$ cat src/rtl/snake_dir_decoder_if.sv
// Key-event / game-tick bus between keyboard driver, snake_dir_decoder and
// the snake game block. Signal names match the legacy port list.
interface snake_dir_decoder_if;
  logic       valid;
  logic       makeBreak;
  logic [7:0] outCode;
  logic       update;
  logic [1:0] direction;
  logic       pause;
  logic [2:0] qCount;
  logic       overflow;

  // Event source side (keyboard driver + tick logic), also used by benches.
  modport master (
    output valid, makeBreak, outCode, update,
    input  direction, pause, qCount, overflow
  );

  // Decoder side.
  modport slave (
    input  valid, makeBreak, outCode, update,
    output direction, pause, qCount, overflow
  );
endinterface

$ cat src/rtl/snake_dir_decoder.sv
// snake_dir_decoder: turns PS/2 set-2 scan-code events into the 2-bit snake
// direction (00 up, 01 right, 10 down, 11 left). Handles the E0 prefix,
// ignores breaks, suppresses auto-repeat and 180-degree reversals, queues
// quick presses (QDEPTH entries, popped one per update tick) and toggles
// pause on space.
// Optional macro SNAKE_WASD_KEYS_EN: also decode W/A/S/D (1D/1C/1B/23).
module snake_dir_decoder #(
  parameter int unsigned QDEPTH   = 2,
  parameter logic [1:0]  INIT_DIR = 2'b01
) (
  input  logic                CLOCK_50,
  input  logic                reset,
  snake_dir_decoder_if.slave  bus
);

  localparam logic [7:0] C_E0    = 8'hE0;
  localparam logic [7:0] C_UP    = 8'h75;
  localparam logic [7:0] C_RIGHT = 8'h74;
  localparam logic [7:0] C_DOWN  = 8'h72;
  localparam logic [7:0] C_LEFT  = 8'h6B;
  localparam logic [7:0] C_SPACE = 8'h29;

  typedef enum logic {IDLE, EXT} state_t;

  state_t      r_state, w_state_nxt;
  logic [1:0]  r_dir;
  logic        r_pause;
  logic [2:0]  r_cnt;
  logic        r_ovf;
  logic [1:0]  r_rd, r_wr;
  logic [1:0]  r_q [4];

  logic        w_key;
  logic [1:0]  w_cand;
  logic        w_space;
  logic [1:0]  w_newest_idx;
  logic [1:0]  w_ref;
  logic        w_push;
  logic        w_pop;
  logic        w_full;
  logic        w_push_ok;

  function automatic logic [1:0] f_inc(input logic [1:0] p);
    return (p == 2'(QDEPTH - 1)) ? 2'd0 : p + 2'd1;
  endfunction

  // Prefix state register.
  always_ff @(posedge CLOCK_50 or negedge reset) begin
    if (!reset) r_state <= IDLE;
    else        r_state <= w_state_nxt;
  end

  // Prefix next-state plus key decode of the current event.
  always_comb begin
    w_state_nxt = r_state;
    w_key       = 1'b0;
    w_cand      = 2'b00;
    w_space     = 1'b0;
    if (bus.valid) begin
      if (bus.outCode == C_E0) begin
        w_state_nxt = EXT;
      end else if (r_state == EXT) begin
        w_state_nxt = IDLE;
        if (bus.makeBreak) begin
          case (bus.outCode)
            C_UP:    begin w_key = 1'b1; w_cand = 2'b00; end
            C_RIGHT: begin w_key = 1'b1; w_cand = 2'b01; end
            C_DOWN:  begin w_key = 1'b1; w_cand = 2'b10; end
            C_LEFT:  begin w_key = 1'b1; w_cand = 2'b11; end
            default: ;
          endcase
        end
      end else if (bus.makeBreak) begin
        case (bus.outCode)
          C_SPACE: w_space = 1'b1;
`ifdef SNAKE_WASD_KEYS_EN
          8'h1D:   begin w_key = 1'b1; w_cand = 2'b00; end
          8'h23:   begin w_key = 1'b1; w_cand = 2'b01; end
          8'h1B:   begin w_key = 1'b1; w_cand = 2'b10; end
          8'h1C:   begin w_key = 1'b1; w_cand = 2'b11; end
`else
`endif
          default: ;
        endcase
      end
    end
  end

  // Candidate filtering against the newest pending direction, push/pop decisions.
  always_comb begin
    w_newest_idx = (r_wr == 2'd0) ? 2'(QDEPTH - 1) : r_wr - 2'd1;
    w_ref        = (r_cnt != 3'd0) ? r_q[w_newest_idx] : r_dir;
    w_push       = w_key && (w_cand != w_ref) && (w_cand != (w_ref ^ 2'b10));
    w_pop        = bus.update && !r_pause && (r_cnt != 3'd0);
    w_full       = (r_cnt == 3'(QDEPTH));
    // A pop on the same edge frees the slot, so a full queue still accepts.
    w_push_ok    = w_push && (!w_full || w_pop);
  end

  // Direction, pause, overflow and queue bookkeeping.
  always_ff @(posedge CLOCK_50 or negedge reset) begin
    if (!reset) begin
      r_dir   <= INIT_DIR;
      r_pause <= 1'b0;
      r_cnt   <= '0;
      r_ovf   <= 1'b0;
      r_rd    <= '0;
      r_wr    <= '0;
    end else begin
      r_pause <= r_pause ^ w_space;
      r_ovf   <= w_push && !w_push_ok;
      r_cnt   <= r_cnt + {2'b00, w_push_ok} - {2'b00, w_pop};
      if (w_pop) begin
        r_dir <= r_q[r_rd];
        r_rd  <= f_inc(r_rd);
      end
      if (w_push_ok) r_wr <= f_inc(r_wr);
    end
  end

  // Queue storage; contents are don't-care after reset.
  always_ff @(posedge CLOCK_50) begin
    if (w_push_ok) r_q[r_wr] <= w_cand;
  end

  assign bus.direction = r_dir;
  assign bus.pause     = r_pause;
  assign bus.qCount    = r_cnt;
  assign bus.overflow  = r_ovf;

endmodule
$ cat src/flat_wrapper.sv
// flat-port wrapper written by rule: the top's interface ports become plain ports
module snake_dir_decoder_flat 
#(
  parameter int unsigned QDEPTH   = 2,
  parameter logic [1:0]  INIT_DIR = 2'b01
)
  (CLOCK_50, reset, bus_valid, bus_makeBreak, bus_outCode, bus_update, bus_direction, bus_pause, bus_qCount, bus_overflow);
  snake_dir_decoder_if bus_i ();
  input  logic CLOCK_50;
  input  logic reset;
  input wire logic [$bits(bus_i.valid)-1:0] bus_valid;
  input wire logic [$bits(bus_i.makeBreak)-1:0] bus_makeBreak;
  input wire logic [$bits(bus_i.outCode)-1:0] bus_outCode;
  input wire logic [$bits(bus_i.update)-1:0] bus_update;
  output wire logic [$bits(bus_i.direction)-1:0] bus_direction;
  output wire logic [$bits(bus_i.pause)-1:0] bus_pause;
  output wire logic [$bits(bus_i.qCount)-1:0] bus_qCount;
  output wire logic [$bits(bus_i.overflow)-1:0] bus_overflow;
  assign bus_i.valid = bus_valid;
  assign bus_i.makeBreak = bus_makeBreak;
  assign bus_i.outCode = bus_outCode;
  assign bus_i.update = bus_update;
  assign bus_direction = bus_i.direction;
  assign bus_pause = bus_i.pause;
  assign bus_qCount = bus_i.qCount;
  assign bus_overflow = bus_i.overflow;
  snake_dir_decoder #(.QDEPTH(QDEPTH), .INIT_DIR(INIT_DIR)) u_core (.CLOCK_50(CLOCK_50), .reset(reset), .bus(bus_i));
endmodule
$ cat config.mk
export PLATFORM = ihp-sg13g2
export DESIGN_NAME = snake_dir_decoder_flat
export DESIGN_NICKNAME = d
export VERILOG_FILES = /design/src/rtl/snake_dir_decoder_if.sv /design/src/rtl/snake_dir_decoder.sv /design/src/flat_wrapper.sv
export SDC_FILE = /design/constraint.sdc
export NUM_CORES = 1
export LEC_CHECK = 0
export BUFFER_PORTS_ARGS = -buffer_cell sg13g2_buf_2
export CAP_MARGIN = 20
export CORE_MARGIN = 20
export CORE_UTILIZATION = 30
export CTS_CLUSTER_SIZE = 8
export DETAILED_ROUTE_END_ITERATION = 16
export GPL_TIMING_DRIVEN = 1
export PLACE_DENSITY = 0.5
export RECOVER_POWER = 50
export SLEW_MARGIN = 20
export SYNTH_ARGS = -nofsm -noshare
export SYNTH_HDL_FRONTEND = slang
export SYNTH_SLANG_ARGS = --single-unit
$ cat constraint.sdc
create_clock -name CLOCK_50 -period 2.45 [get_ports CLOCK_50]
set_input_delay 0.6125 -clock CLOCK_50 [delete_from_list [all_inputs] [get_ports CLOCK_50]]
set_output_delay 0.6125 -clock CLOCK_50 [all_outputs]
set_load 0.02 [all_outputs]
==> metrics, run 1 <==
Routed Antenna Nets=0; Avg WL per Cell=24.8 um; latest clock arrival within the worst-skew pair=0.19 ns; post-synth top area cell=dfrbpq_1; CP Max Fanout=8; Vias=1,057; row count=22; Final Cycle Share=0.723; post-CTS setup buffers=0; placed insts=156; H-tree lvl count=2; Synth Instances=130; VDD IR max=0.00154 V; tap cell count=0; top cells by area, synth=dfrbpq_1 44%, mux2_2 6.3%, nor2_1 3.9%; CTS buffer count=5; mean post-synth cell area=17.0 um2; nature of the critical path endpoint=flip-flop; sequential share of the synthesized area=0.442; largest net degree at the start of global routing=9; number of max-cap violations=0; Final Hold Fails=0; setup TNS=0 ns; CTS tree=done; post-DR vias/cell=6.57; port bufs=19; Die Height=126 um; HPWL Detailed=3200 um; worst-margin pin slew=0.249 ns; Cell Pwr Density=288 mW/mm2; hold_buf cts=0; critical path data required time=2.50 ns; P&R area growth vs syn=11.9%; WL final=4000 um; DR pass1 iterations=4; Clock Skew=0.00487 ns; Slew Limit Fails=0; RSZ-0062 raised after global routing=no; Die Footprint=0.0159 mm2; Clock Tree Buf Depth=2; Achievable Freq=0.565 GHz; Fin Hold WS=0.306 ns; crit path kind=primary input to flip-flop; core area=0.00711 mm2; Ports=20; post_cts resized=0; fin util=0.349; placed inst area=0.00242 mm2; share of the synthesized area in the top cell type=0.442; CTS root buf=buf_4; diodes inserted=0; Post-Syn Area=0.00222 mm2; Worst Path Arrival=1.82 ns; Initial DRC Count=59; first-pass GRT wire length=6570 um; Die W=126 um; GR Util All Layers=0.0371; CTS sink cnt=20; vias in the first global route=1,124; starting density of the core=0.312; Nets=176; antenna violations before repair=0; gr ovfl total=0; outcome=finished clean; Syn. warnings=1; Worst Setup Start Kind=primary input; # setup viols final=0; Cell variety after synth=31; Max-slew headroom=0.901; Design Area, Final=0.00248 mm2; max-fanout violation count=0; share of cells above drive strength 1=0.161; leak pwr=295 nW; Residual DRC=0; worst hold path class=flip-flop to flip-flop; Final min period=1.77 ns; clock-pin slew on the worst setup and hold paths=0.04 ns; GPL Wtd Cong=0.511; fin cells=161; register bit total from synthesis=20; Synth Flop Type=dfrbpq_1
-- placed cells by master (no fill, tap or decap) --
cell	instances
and4_1	3
nor2_1	12
nand3b_1	5
dfrbpq_1	20
buf_4	5
mux2_1	4
nor4_1	5
nor3_2	1
tiehi	8
nand3_1	5
a221oi_1	1
a22oi_1	2
nand2b_1	7
a21oi_1	9
buf_2	11
xor2_1	2
nand4_1	3
or2_2	1
mux2_2	7
a21oi_2	1
mux4_1	2
buf_1	11
a21o_1	2
and3_1	2
and2_1	3
o21ai_1	3
xnor2_1	3
nand2_1	8
nor3_1	7
nor2b_1	2
inv_1	6
-- synthesized netlist by cell type (all sizes together), types with 2 or more instances --
master	number
nand4	3
and4	3
nor3	8
dfrbpq	20
a21o	2
nor2	12
nand3b	5
and3	2
and2	3
nand3	5
nand2b	7
o21ai	3
nor2b	2
a22oi	2
mux4	2
mux2	11
xnor2	3
inv	6
nor4	5
buf	3
a21oi	10
nand2	8
xor2	2
-- layer usage --
| layer | global-route usage | up-vias | routed length (um) |
|---|---|---|---|
| Metal1 | - | 539 | - |
| Metal4 | 0 | 0 | 110 |
| Metal2 | 0.0856 | 497 | 1820 |
| Metal3 | 0.0651 | 21 | 2070 |
| Metal5 | 0 | - | 0 |
-- cell type report --
cell class	instances	area [um2]
clock buffer	5	72.6
fill	476	4630
inverter	6	32.7
multi-input combinational	100	1160
sequential	20	980
tie	8	58.1
timing repair buffer	22	180
-- path summary, 6_finish.rpt --
path / depth (start not counted) / startpoint / slack (ns) / end
setup / recovery: 8 / bus_outCode[3] / 0.68 / u_core.bus.qCount[1]$_DFF_PN0_
hold / removal: 2 / u_core.r_rd[1]$_DFFE_PN0P_ / 0.31 / u_core.r_rd[1]$_DFFE_PN0P_
setup reg to reg: 6 / u_core.bus.qCount[2]$_DFF_PN0_ / 0.99 / u_core.r_q[1][0]$_DFFE_PP_
hold reg to reg: 2 / u_core.r_rd[1]$_DFFE_PN0P_ / 0.31 / u_core.r_rd[1]$_DFFE_PN0P_
max in group asynchronous: 2 / reset / 1.42 / u_core.r_rd[1]$_DFFE_PN0P_
min in group asynchronous: 1 / reset / 0.77 / u_core.bus.qCount[1]$_DFF_PN0_
-- worst max-delay path, cell delays in order --
cell and delay (ns):
buf_2 0.07, nor2_1 0.13, nand4_1 0.22, a21oi_2 0.14
xnor2_1 0.19, buf_1 0.20, nand2_1 0.10, a221oi_1 0.15
-- state kept, by name, summed over array words and instances (netlist names) --
register / flops
u_core.bus.direction: 2
u_core.bus.overflow: 1
u_core.bus.pause: 1
u_core.bus.qCount: 3
u_core.r_q: 8
u_core.r_rd: 2
u_core.r_state: 1
u_core.r_wr: 2
-- through the flow --
stage          setup slack, ns  power [W]
2_1_floorplan            0.749   0.000550
3_3_place_gp             0.541   0.000572
3_5_place_dp             0.487   0.000573
4_1_cts                  0.684   0.000719
5_1_grt                  0.549   0.000736
6_report                 0.680   0.000713
-- where the power goes --
group,internal [W],switching [W]
Sequential,0.000465,0.0000175
Clock,0.0000750,0.0000712
Combinational,0.0000535,0.0000302
-- logic make-up (layout without fill, tap and decap cells) --
family,count (synthesis),count (layout),share of synthesized area
buf+inv,9,33,0.0328
other cells,1,8,0.00328
flops,20,20,0.442
xor+xnor,5,5,0.0328
mux,13,13,0.130
simple gates,64,64,0.275
compound gates,18,18,0.0835
No activity file was read; power rests on OpenSTA's default activity.
==> run 2, diff against run 1 <==
--- a/config.mk
+++ b/config.mk
@@ -12,7 +12,7 @@
 export CTS_CLUSTER_SIZE = 8
 export DETAILED_ROUTE_END_ITERATION = 16
 export GPL_TIMING_DRIVEN = 1
-export PLACE_DENSITY = 0.5
+export PLACE_DENSITY = 0.52
 export RECOVER_POWER = 50
 export SLEW_MARGIN = 20
 export SYNTH_ARGS = -nofsm -noshare
==> constraint.sdc (replaced) <==
create_clock -name CLOCK_50 -period 1.46 [get_ports CLOCK_50]
set_input_delay 0.365 -clock CLOCK_50 [delete_from_list [all_inputs] [get_ports CLOCK_50]]
set_output_delay 0.365 -clock CLOCK_50 [all_outputs]
set_load 0.02 [all_outputs]
==> run 2 against run 1 <==
Die area stayed put; combinational power is 86% higher; sequential cell count stayed put; count of clock-buffer cells in the layout stayed put; register-to-register slack worse by 0.85 ns; clock skew is 0.0019 ns lower; critical path depth is 1 lower; largest cell class unchanged; non-clock buffer count is 31 higher; hold slack better by 0.0032 ns; highest routed layer unchanged; core utilization is 3.3 points higher; design area is 9.4% higher; worst setup slack worse by 0.60 ns.
==> metrics, run 2 (synthesized netlist as in run 1, its figures left out) <==
post-CTS setup buffers=0 (unchanged); Ports=20 (unchanged); GR Util All Layers=0.0387 (+0.00161); outcome=finished clean; Residual DRC=0 (unchanged); row count=22 (unchanged); starting density of the core=0.312 (unchanged); max-fanout violation count=0 (unchanged); Routed Antenna Nets=0 (unchanged); # setup viols final=0 (unchanged); number of max-cap violations=0 (unchanged); Slew Limit Fails=0 (unchanged); Clock Tree Buf Depth=2 (unchanged); CTS tree=done; crit path kind=primary input to flip-flop; Die Footprint=0.0159 mm2 (unchanged); P&R area growth vs syn=22.4%; DR pass1 iterations=4 (unchanged); VDD IR max=0.00273 V (+77%); GPL Wtd Cong=0.526 (+3.1%); Final Hold Fails=0 (unchanged); RSZ-0062 raised after global routing=no; Achievable Freq=0.723 GHz; Fill cells=479 (+0.63%); post-DR vias/cell=6.07 (-7.6%); r2r worst-path depth=6 (unchanged); port bufs=19 (unchanged); commonest non-fill, non-tap cells in the layout=38 x buf_1, 20 x dfrbpq_1, 15 x buf_2, 12 x nor2_1, 9 x a21oi_1; worst hold path class=flip-flop to flip-flop; largest net degree at the start of global routing=9 (unchanged); Initial DRC Count=47 (-20%); Avg WL per Cell=22.5 um (-9.3%); fin util=0.382 (+0.0327); post_cts resized=0 (unchanged); Die Height=126 um (unchanged); CP Max Fanout=5 (-3); core area=0.00711 mm2 (unchanged); H-tree lvl count=2 (unchanged); hold_buf cts=0 (unchanged); leak pwr=280 nW (-5.0%); first-pass GRT wire length=6800 um (+3.5%); nature of the critical path endpoint=flip-flop; CTS buffer count=5 (unchanged); max FFs per register=8 (unchanged); Max-slew headroom=0.898 (-0.00274); share of cells above drive strength 1=0.156 (-0.00524); most common cell after layout, fill and taps aside=buf_1; Fin Hold WS=0.309 ns (+0.00319 ns); Clock Skew=0.00296 ns (-0.00191 ns); Vias=1,165 (+10%); Hold Crit Depth=1 (-1); Final Cycle Share=0.947; gr ovfl total=0 (unchanged); Worst Path Arrival=1.43 ns (-0.39 ns); Cell Pwr Density=447 mW/mm2 (+55%); tap cell count=0 (unchanged); Nets=207 (+18%); critical path data required time=1.50 ns (-1.00 ns); CTS sink cnt=20 (unchanged); vias in the first global route=1,167 (+3.8%); Final min period=1.38 ns; diodes inserted=0 (unchanged); WL final=4330 um (+8.2%); Die W=126 um (unchanged); antenna violations before repair=0 (unchanged); HPWL Detailed=3560 um (+11%); worst-margin pin slew=0.256 ns (+0.00686 ns); Worst Setup Start Kind=primary input; clock-pin slew on the worst setup and hold paths=0.04 ns (about the same); Top reg by flops=u_core.r_q; CTS root buf=buf_4; latest clock arrival within the worst-skew pair=0.19 ns (about the same)
run 2: cell count changes in the layout (fill, tap and decap cells not counted), sizes merged:
cell / delta
buf: +31
run 2: critical path: stages:
cell	delay, ns
buf_1	0.07
nand3b_1	0.13
or2_2	0.16
a21oi_2	0.09
xor2_1	0.22
mux2_2	0.22
nor4_1	0.16
run 2: cell type report:
type	count	area, um2	area share
clock buffers	5	72.6	0.0268
inverters	6	32.7	0.0120
multi-input cells	100	1160	0.426
flip-flops and latches	20	980	0.361
tie cells	8	58.1	0.0214
repair buffers	53	412	0.152
run 2: report_power, final:
group / switching, W / internal (W)
Clock: 0.000122 / 0.000126
Combinational: 0.0000574 / 0.0000981
Sequential: 0.0000278 / 0.000780
run 2: final timing paths:
kind	from	to	slack, ns
setup / recovery	bus_outCode[4]	u_core.bus.qCount[0]$_DFF_PN0_	0.08
hold / removal	u_core.bus.pause$_DFF_PN0_	u_core.bus.pause$_DFF_PN0_	0.31
setup reg to reg	u_core.bus.qCount[0]$_DFF_PN0_	u_core.bus.qCount[0]$_DFF_PN0_	0.14
hold reg to reg	u_core.bus.pause$_DFF_PN0_	u_core.bus.pause$_DFF_PN0_	0.31
max in group asynchronous	reset	u_core.r_rd[1]$_DFFE_PN0P_	0.68
min in group asynchronous	reset	u_core.bus.qCount[1]$_DFF_PN0_	0.52
run 2: layer usage:
| layer | track usage | up-vias | wire length [um] |
|---|---|---|---|
| Metal1 | - | 605 | - |
| Metal2 | 0.0919 | 542 | 2150 |
| Metal3 | 0.0647 | 18 | 2060 |
| Metal4 | 0.00180 | 0 | 117 |
| Metal5 | 0 | - | 0 |
run 2: metrics by stage:
stage               setup TNS, ns  worst slack (ns)  total power, W  std cells  cell area, um2
finish                          0            0.0778         0.00121        192            2710
detailed placement         -0.892            -0.105        0.000974        187            2650
floorplan                       0           0.00672        0.000923        137            2270
global route                    0            0.0297         0.00126        192            2710
CTS                             0             0.100         0.00122        192            2730
global placement           -0.607           -0.0864        0.000970        187            2650
==> run 3, diff against run 2 <==
--- a/config.mk
+++ b/config.mk
@@ -5,7 +5,7 @@
 export SDC_FILE = /design/constraint.sdc
 export NUM_CORES = 1
 export LEC_CHECK = 0
-export BUFFER_PORTS_ARGS = -buffer_cell sg13g2_buf_2
+export BUFFER_PORTS_ARGS = -buffer_cell sg13g2_buf_1
 export CAP_MARGIN = 20
 export CORE_MARGIN = 20
 export CORE_UTILIZATION = 30
==> run 3 against run 2 <==
Worst setup slack better by 0.010 ns; critical endpoint unchanged; register-to-register slack hardly changed; sequential power about the same; clock power shrank 2%; sequential share of layout area shrank 0.14 points; core utilization up 0.15 points; die area is the same; critical path depth stayed put; total power is 0.36% lower; hold slack worse by 0.0040 ns.
==> metrics, run 3 (synthesized netlist as in run 1, its figures left out) <==
fin cells=194 (+1.0%); hold_buf cts=0 (unchanged); Switching Share=0.168 (-0.00261); most common cell after layout, fill and taps aside=buf_1; RSZ-0062 raised after global routing=no; tap cell count=0 (unchanged); Max-slew headroom=0.904 (+0.00598); Residual DRC=0 (unchanged); post-CTS setup buffers=0 (unchanged); Max stage delay on crit path=0.24 ns (+0.02 ns); CP bufs+invs=1 (unchanged); Final Cycle Share=0.940 (-0.00718); HPWL Detailed=3550 um (-0.22%); clock-pin slew on the worst setup and hold paths=0.04 ns (about the same); Die Footprint=0.0159 mm2 (unchanged); GPL Wtd Cong=0.525 (-0.34%); placed insts=189 (+1.1%); gr ovfl total=0 (unchanged); # setup viols final=0 (unchanged); P&R area growth vs syn=22.9%; Clock Tree Buf Depth=2 (unchanged); critical path data required time=1.51 ns (about the same); WL final=4260 um (-1.5%); internal power=0.00100 W (about the same); register share of total power=0.670 (+0.003); Crit-path slowest cell=xor2_1; share of cells above drive strength 1=0.103 (-0.0532); P_sw=0.000203 W (-1.9%); H-tree lvl count=2 (unchanged); Final min period=1.37 ns (-0.0105 ns); Vias=1,116 (-4.2%); DR pass1 iterations=4 (unchanged); outcome=finished clean; vias in the first global route=1,154 (-1.1%); CTS root buf=buf_4; CTS sink cnt=20 (unchanged); antenna violations before repair=0 (unchanged); placed inst area=0.00265 mm2 (about the same); pre-CTS WS=-0.112 ns (-0.00718 ns); Clock Skew=0.00689 ns (+0.00393 ns); CTS buffer count=5 (unchanged); max-fanout violation count=0 (unchanged); nature of the critical path endpoint=flip-flop; CP Max Fanout=5 (unchanged); Nets=209 (+0.97%); Cell Pwr Density=444 mW/mm2 (-0.76%); Die W=126 um (unchanged); Initial DRC Count=39 (-17%); CTS tree=done; max FFs per register=8 (unchanged); Avg WL per Cell=22.0 um (-2.5%); Cell Chain, Critical Path=buf_1 > nand2b_1 > or2_2 > a21oi_2 > xor2_1 > mux2_2 > nor4_1; number of max-cap violations=0 (unchanged); Worst path top cell family by delay=simple AND/OR/NAND/NOR gates; largest net degree at the start of global routing=9 (unchanged); clock share of power=0.202 (-0.003); worst-margin pin slew=0.241 ns (-0.0150 ns); GR Util All Layers=0.0380 (-0.000710); setup TNS=0 ns (unchanged); port bufs=19 (unchanged); Power Total=0.00121 W (-0.36%); post-DR vias/cell=5.75 (-5.2%); Routed Antenna Nets=0 (unchanged); Worst Setup Start Kind=primary input; Design Area, Final=0.00272 mm2 (+0.40%); diodes inserted=0 (unchanged); crit path kind=primary input to flip-flop; Die Height=126 um (unchanged); starting density of the core=0.312 (unchanged); Slew Limit Fails=0 (unchanged); commonest non-fill, non-tap cells in the layout=50 x buf_1, 20 x dfrbpq_1, 12 x nor2_1, 9 x a21oi_1; Final Hold Fails=0 (unchanged); core area=0.00711 mm2 (unchanged); first-pass GRT wire length=6720 um (-1.3%); worst hold path class=flip-flop to flip-flop; Comb pwr share=0.128 (about the same); Achievable Freq=0.729 GHz (+0.76%); latest clock arrival within the worst-skew pair=0.19 ns (about the same); row count=22 (unchanged); Worst Path Arrival=1.42 ns (about the same); leak pwr=279 nW (-0.67%); Top reg by flops=u_core.r_q; Worst Setup Slack, final=0.0883 ns (+0.0105 ns); VDD IR max=0.00212 V (-22%); post_cts resized=0 (unchanged); Ports=20 (unchanged)
run 3: cell count changes in the layout (fill, tap and decap cells not counted):
cell,change
buf_1,+12
buf_2,-11
buf_8,+1
run 3: area by class of cell:
cell class | count | area, um2
tie | 8 | 58.1
timing repair buffer | 55 | 423
fill | 477 | 4380
inverter | 6 | 32.7
multi-input combinational | 100 | 1160
sequential | 20 | 980
clock buffer | 5 | 72.6
run 3: path summary, 6_finish.rpt:
path / startpoint / end / slack, ns / cells after the start
worst min-delay path: u_core.bus.pause$_DFF_PN0_ / u_core.bus.pause$_DFF_PN0_ / 0.30 / 1
min in group asynchronous: reset / u_core.bus.qCount[1]$_DFF_PN0_ / 0.54 / 1
max in group asynchronous: reset / u_core.bus.overflow$_DFF_PN0_ / 0.67 / 2
worst min register to register: u_core.bus.pause$_DFF_PN0_ / u_core.bus.pause$_DFF_PN0_ / 0.30 / 1
worst max register to register: u_core.r_wr[0]$_DFFE_PN0P_ / u_core.r_q[2][0]$_DFFE_PP_ / 0.13 / 6
worst max-delay path: bus_outCode[1] / u_core.bus.qCount[0]$_DFF_PN0_ / 0.09 / 7
run 3: routing by layer:
metal / part of all wire / vias up / track usage / wire length (um)
Metal4: 0.0063 / 0 / 0 / 27
Metal2: 0.52 / 492 / 0.0904 / 2200
Metal1: - / 609 / - / -
Metal5: 0 / - / 0 / 0
Metal3: 0.48 / 15 / 0.0647 / 2040
run 3: power by group through the flow:
stage | combinational (W) | clock, W | sequential (W)
after floorplan | 0.000107 | 0 | 0.000815
after global placement | 0.000151 | 0 | 0.000817
after detailed placement | 0.000155 | 0 | 0.000820
after CTS | 0.000156 | 0.000253 | 0.000810
after global routing | 0.000165 | 0.000277 | 0.000813
final | 0.000155 | 0.000244 | 0.000809
run 3: stage by stage:
stage / hold WS (ns) / utilization
2_1_floorplan: 0.276 / -
3_3_place_gp: 0.291 / 0.373
3_5_place_dp: 0.296 / 0.373
4_1_cts: 0.309 / 0.383
5_1_grt: 0.331 / 0.383
6_report: 0.305 / 0.383
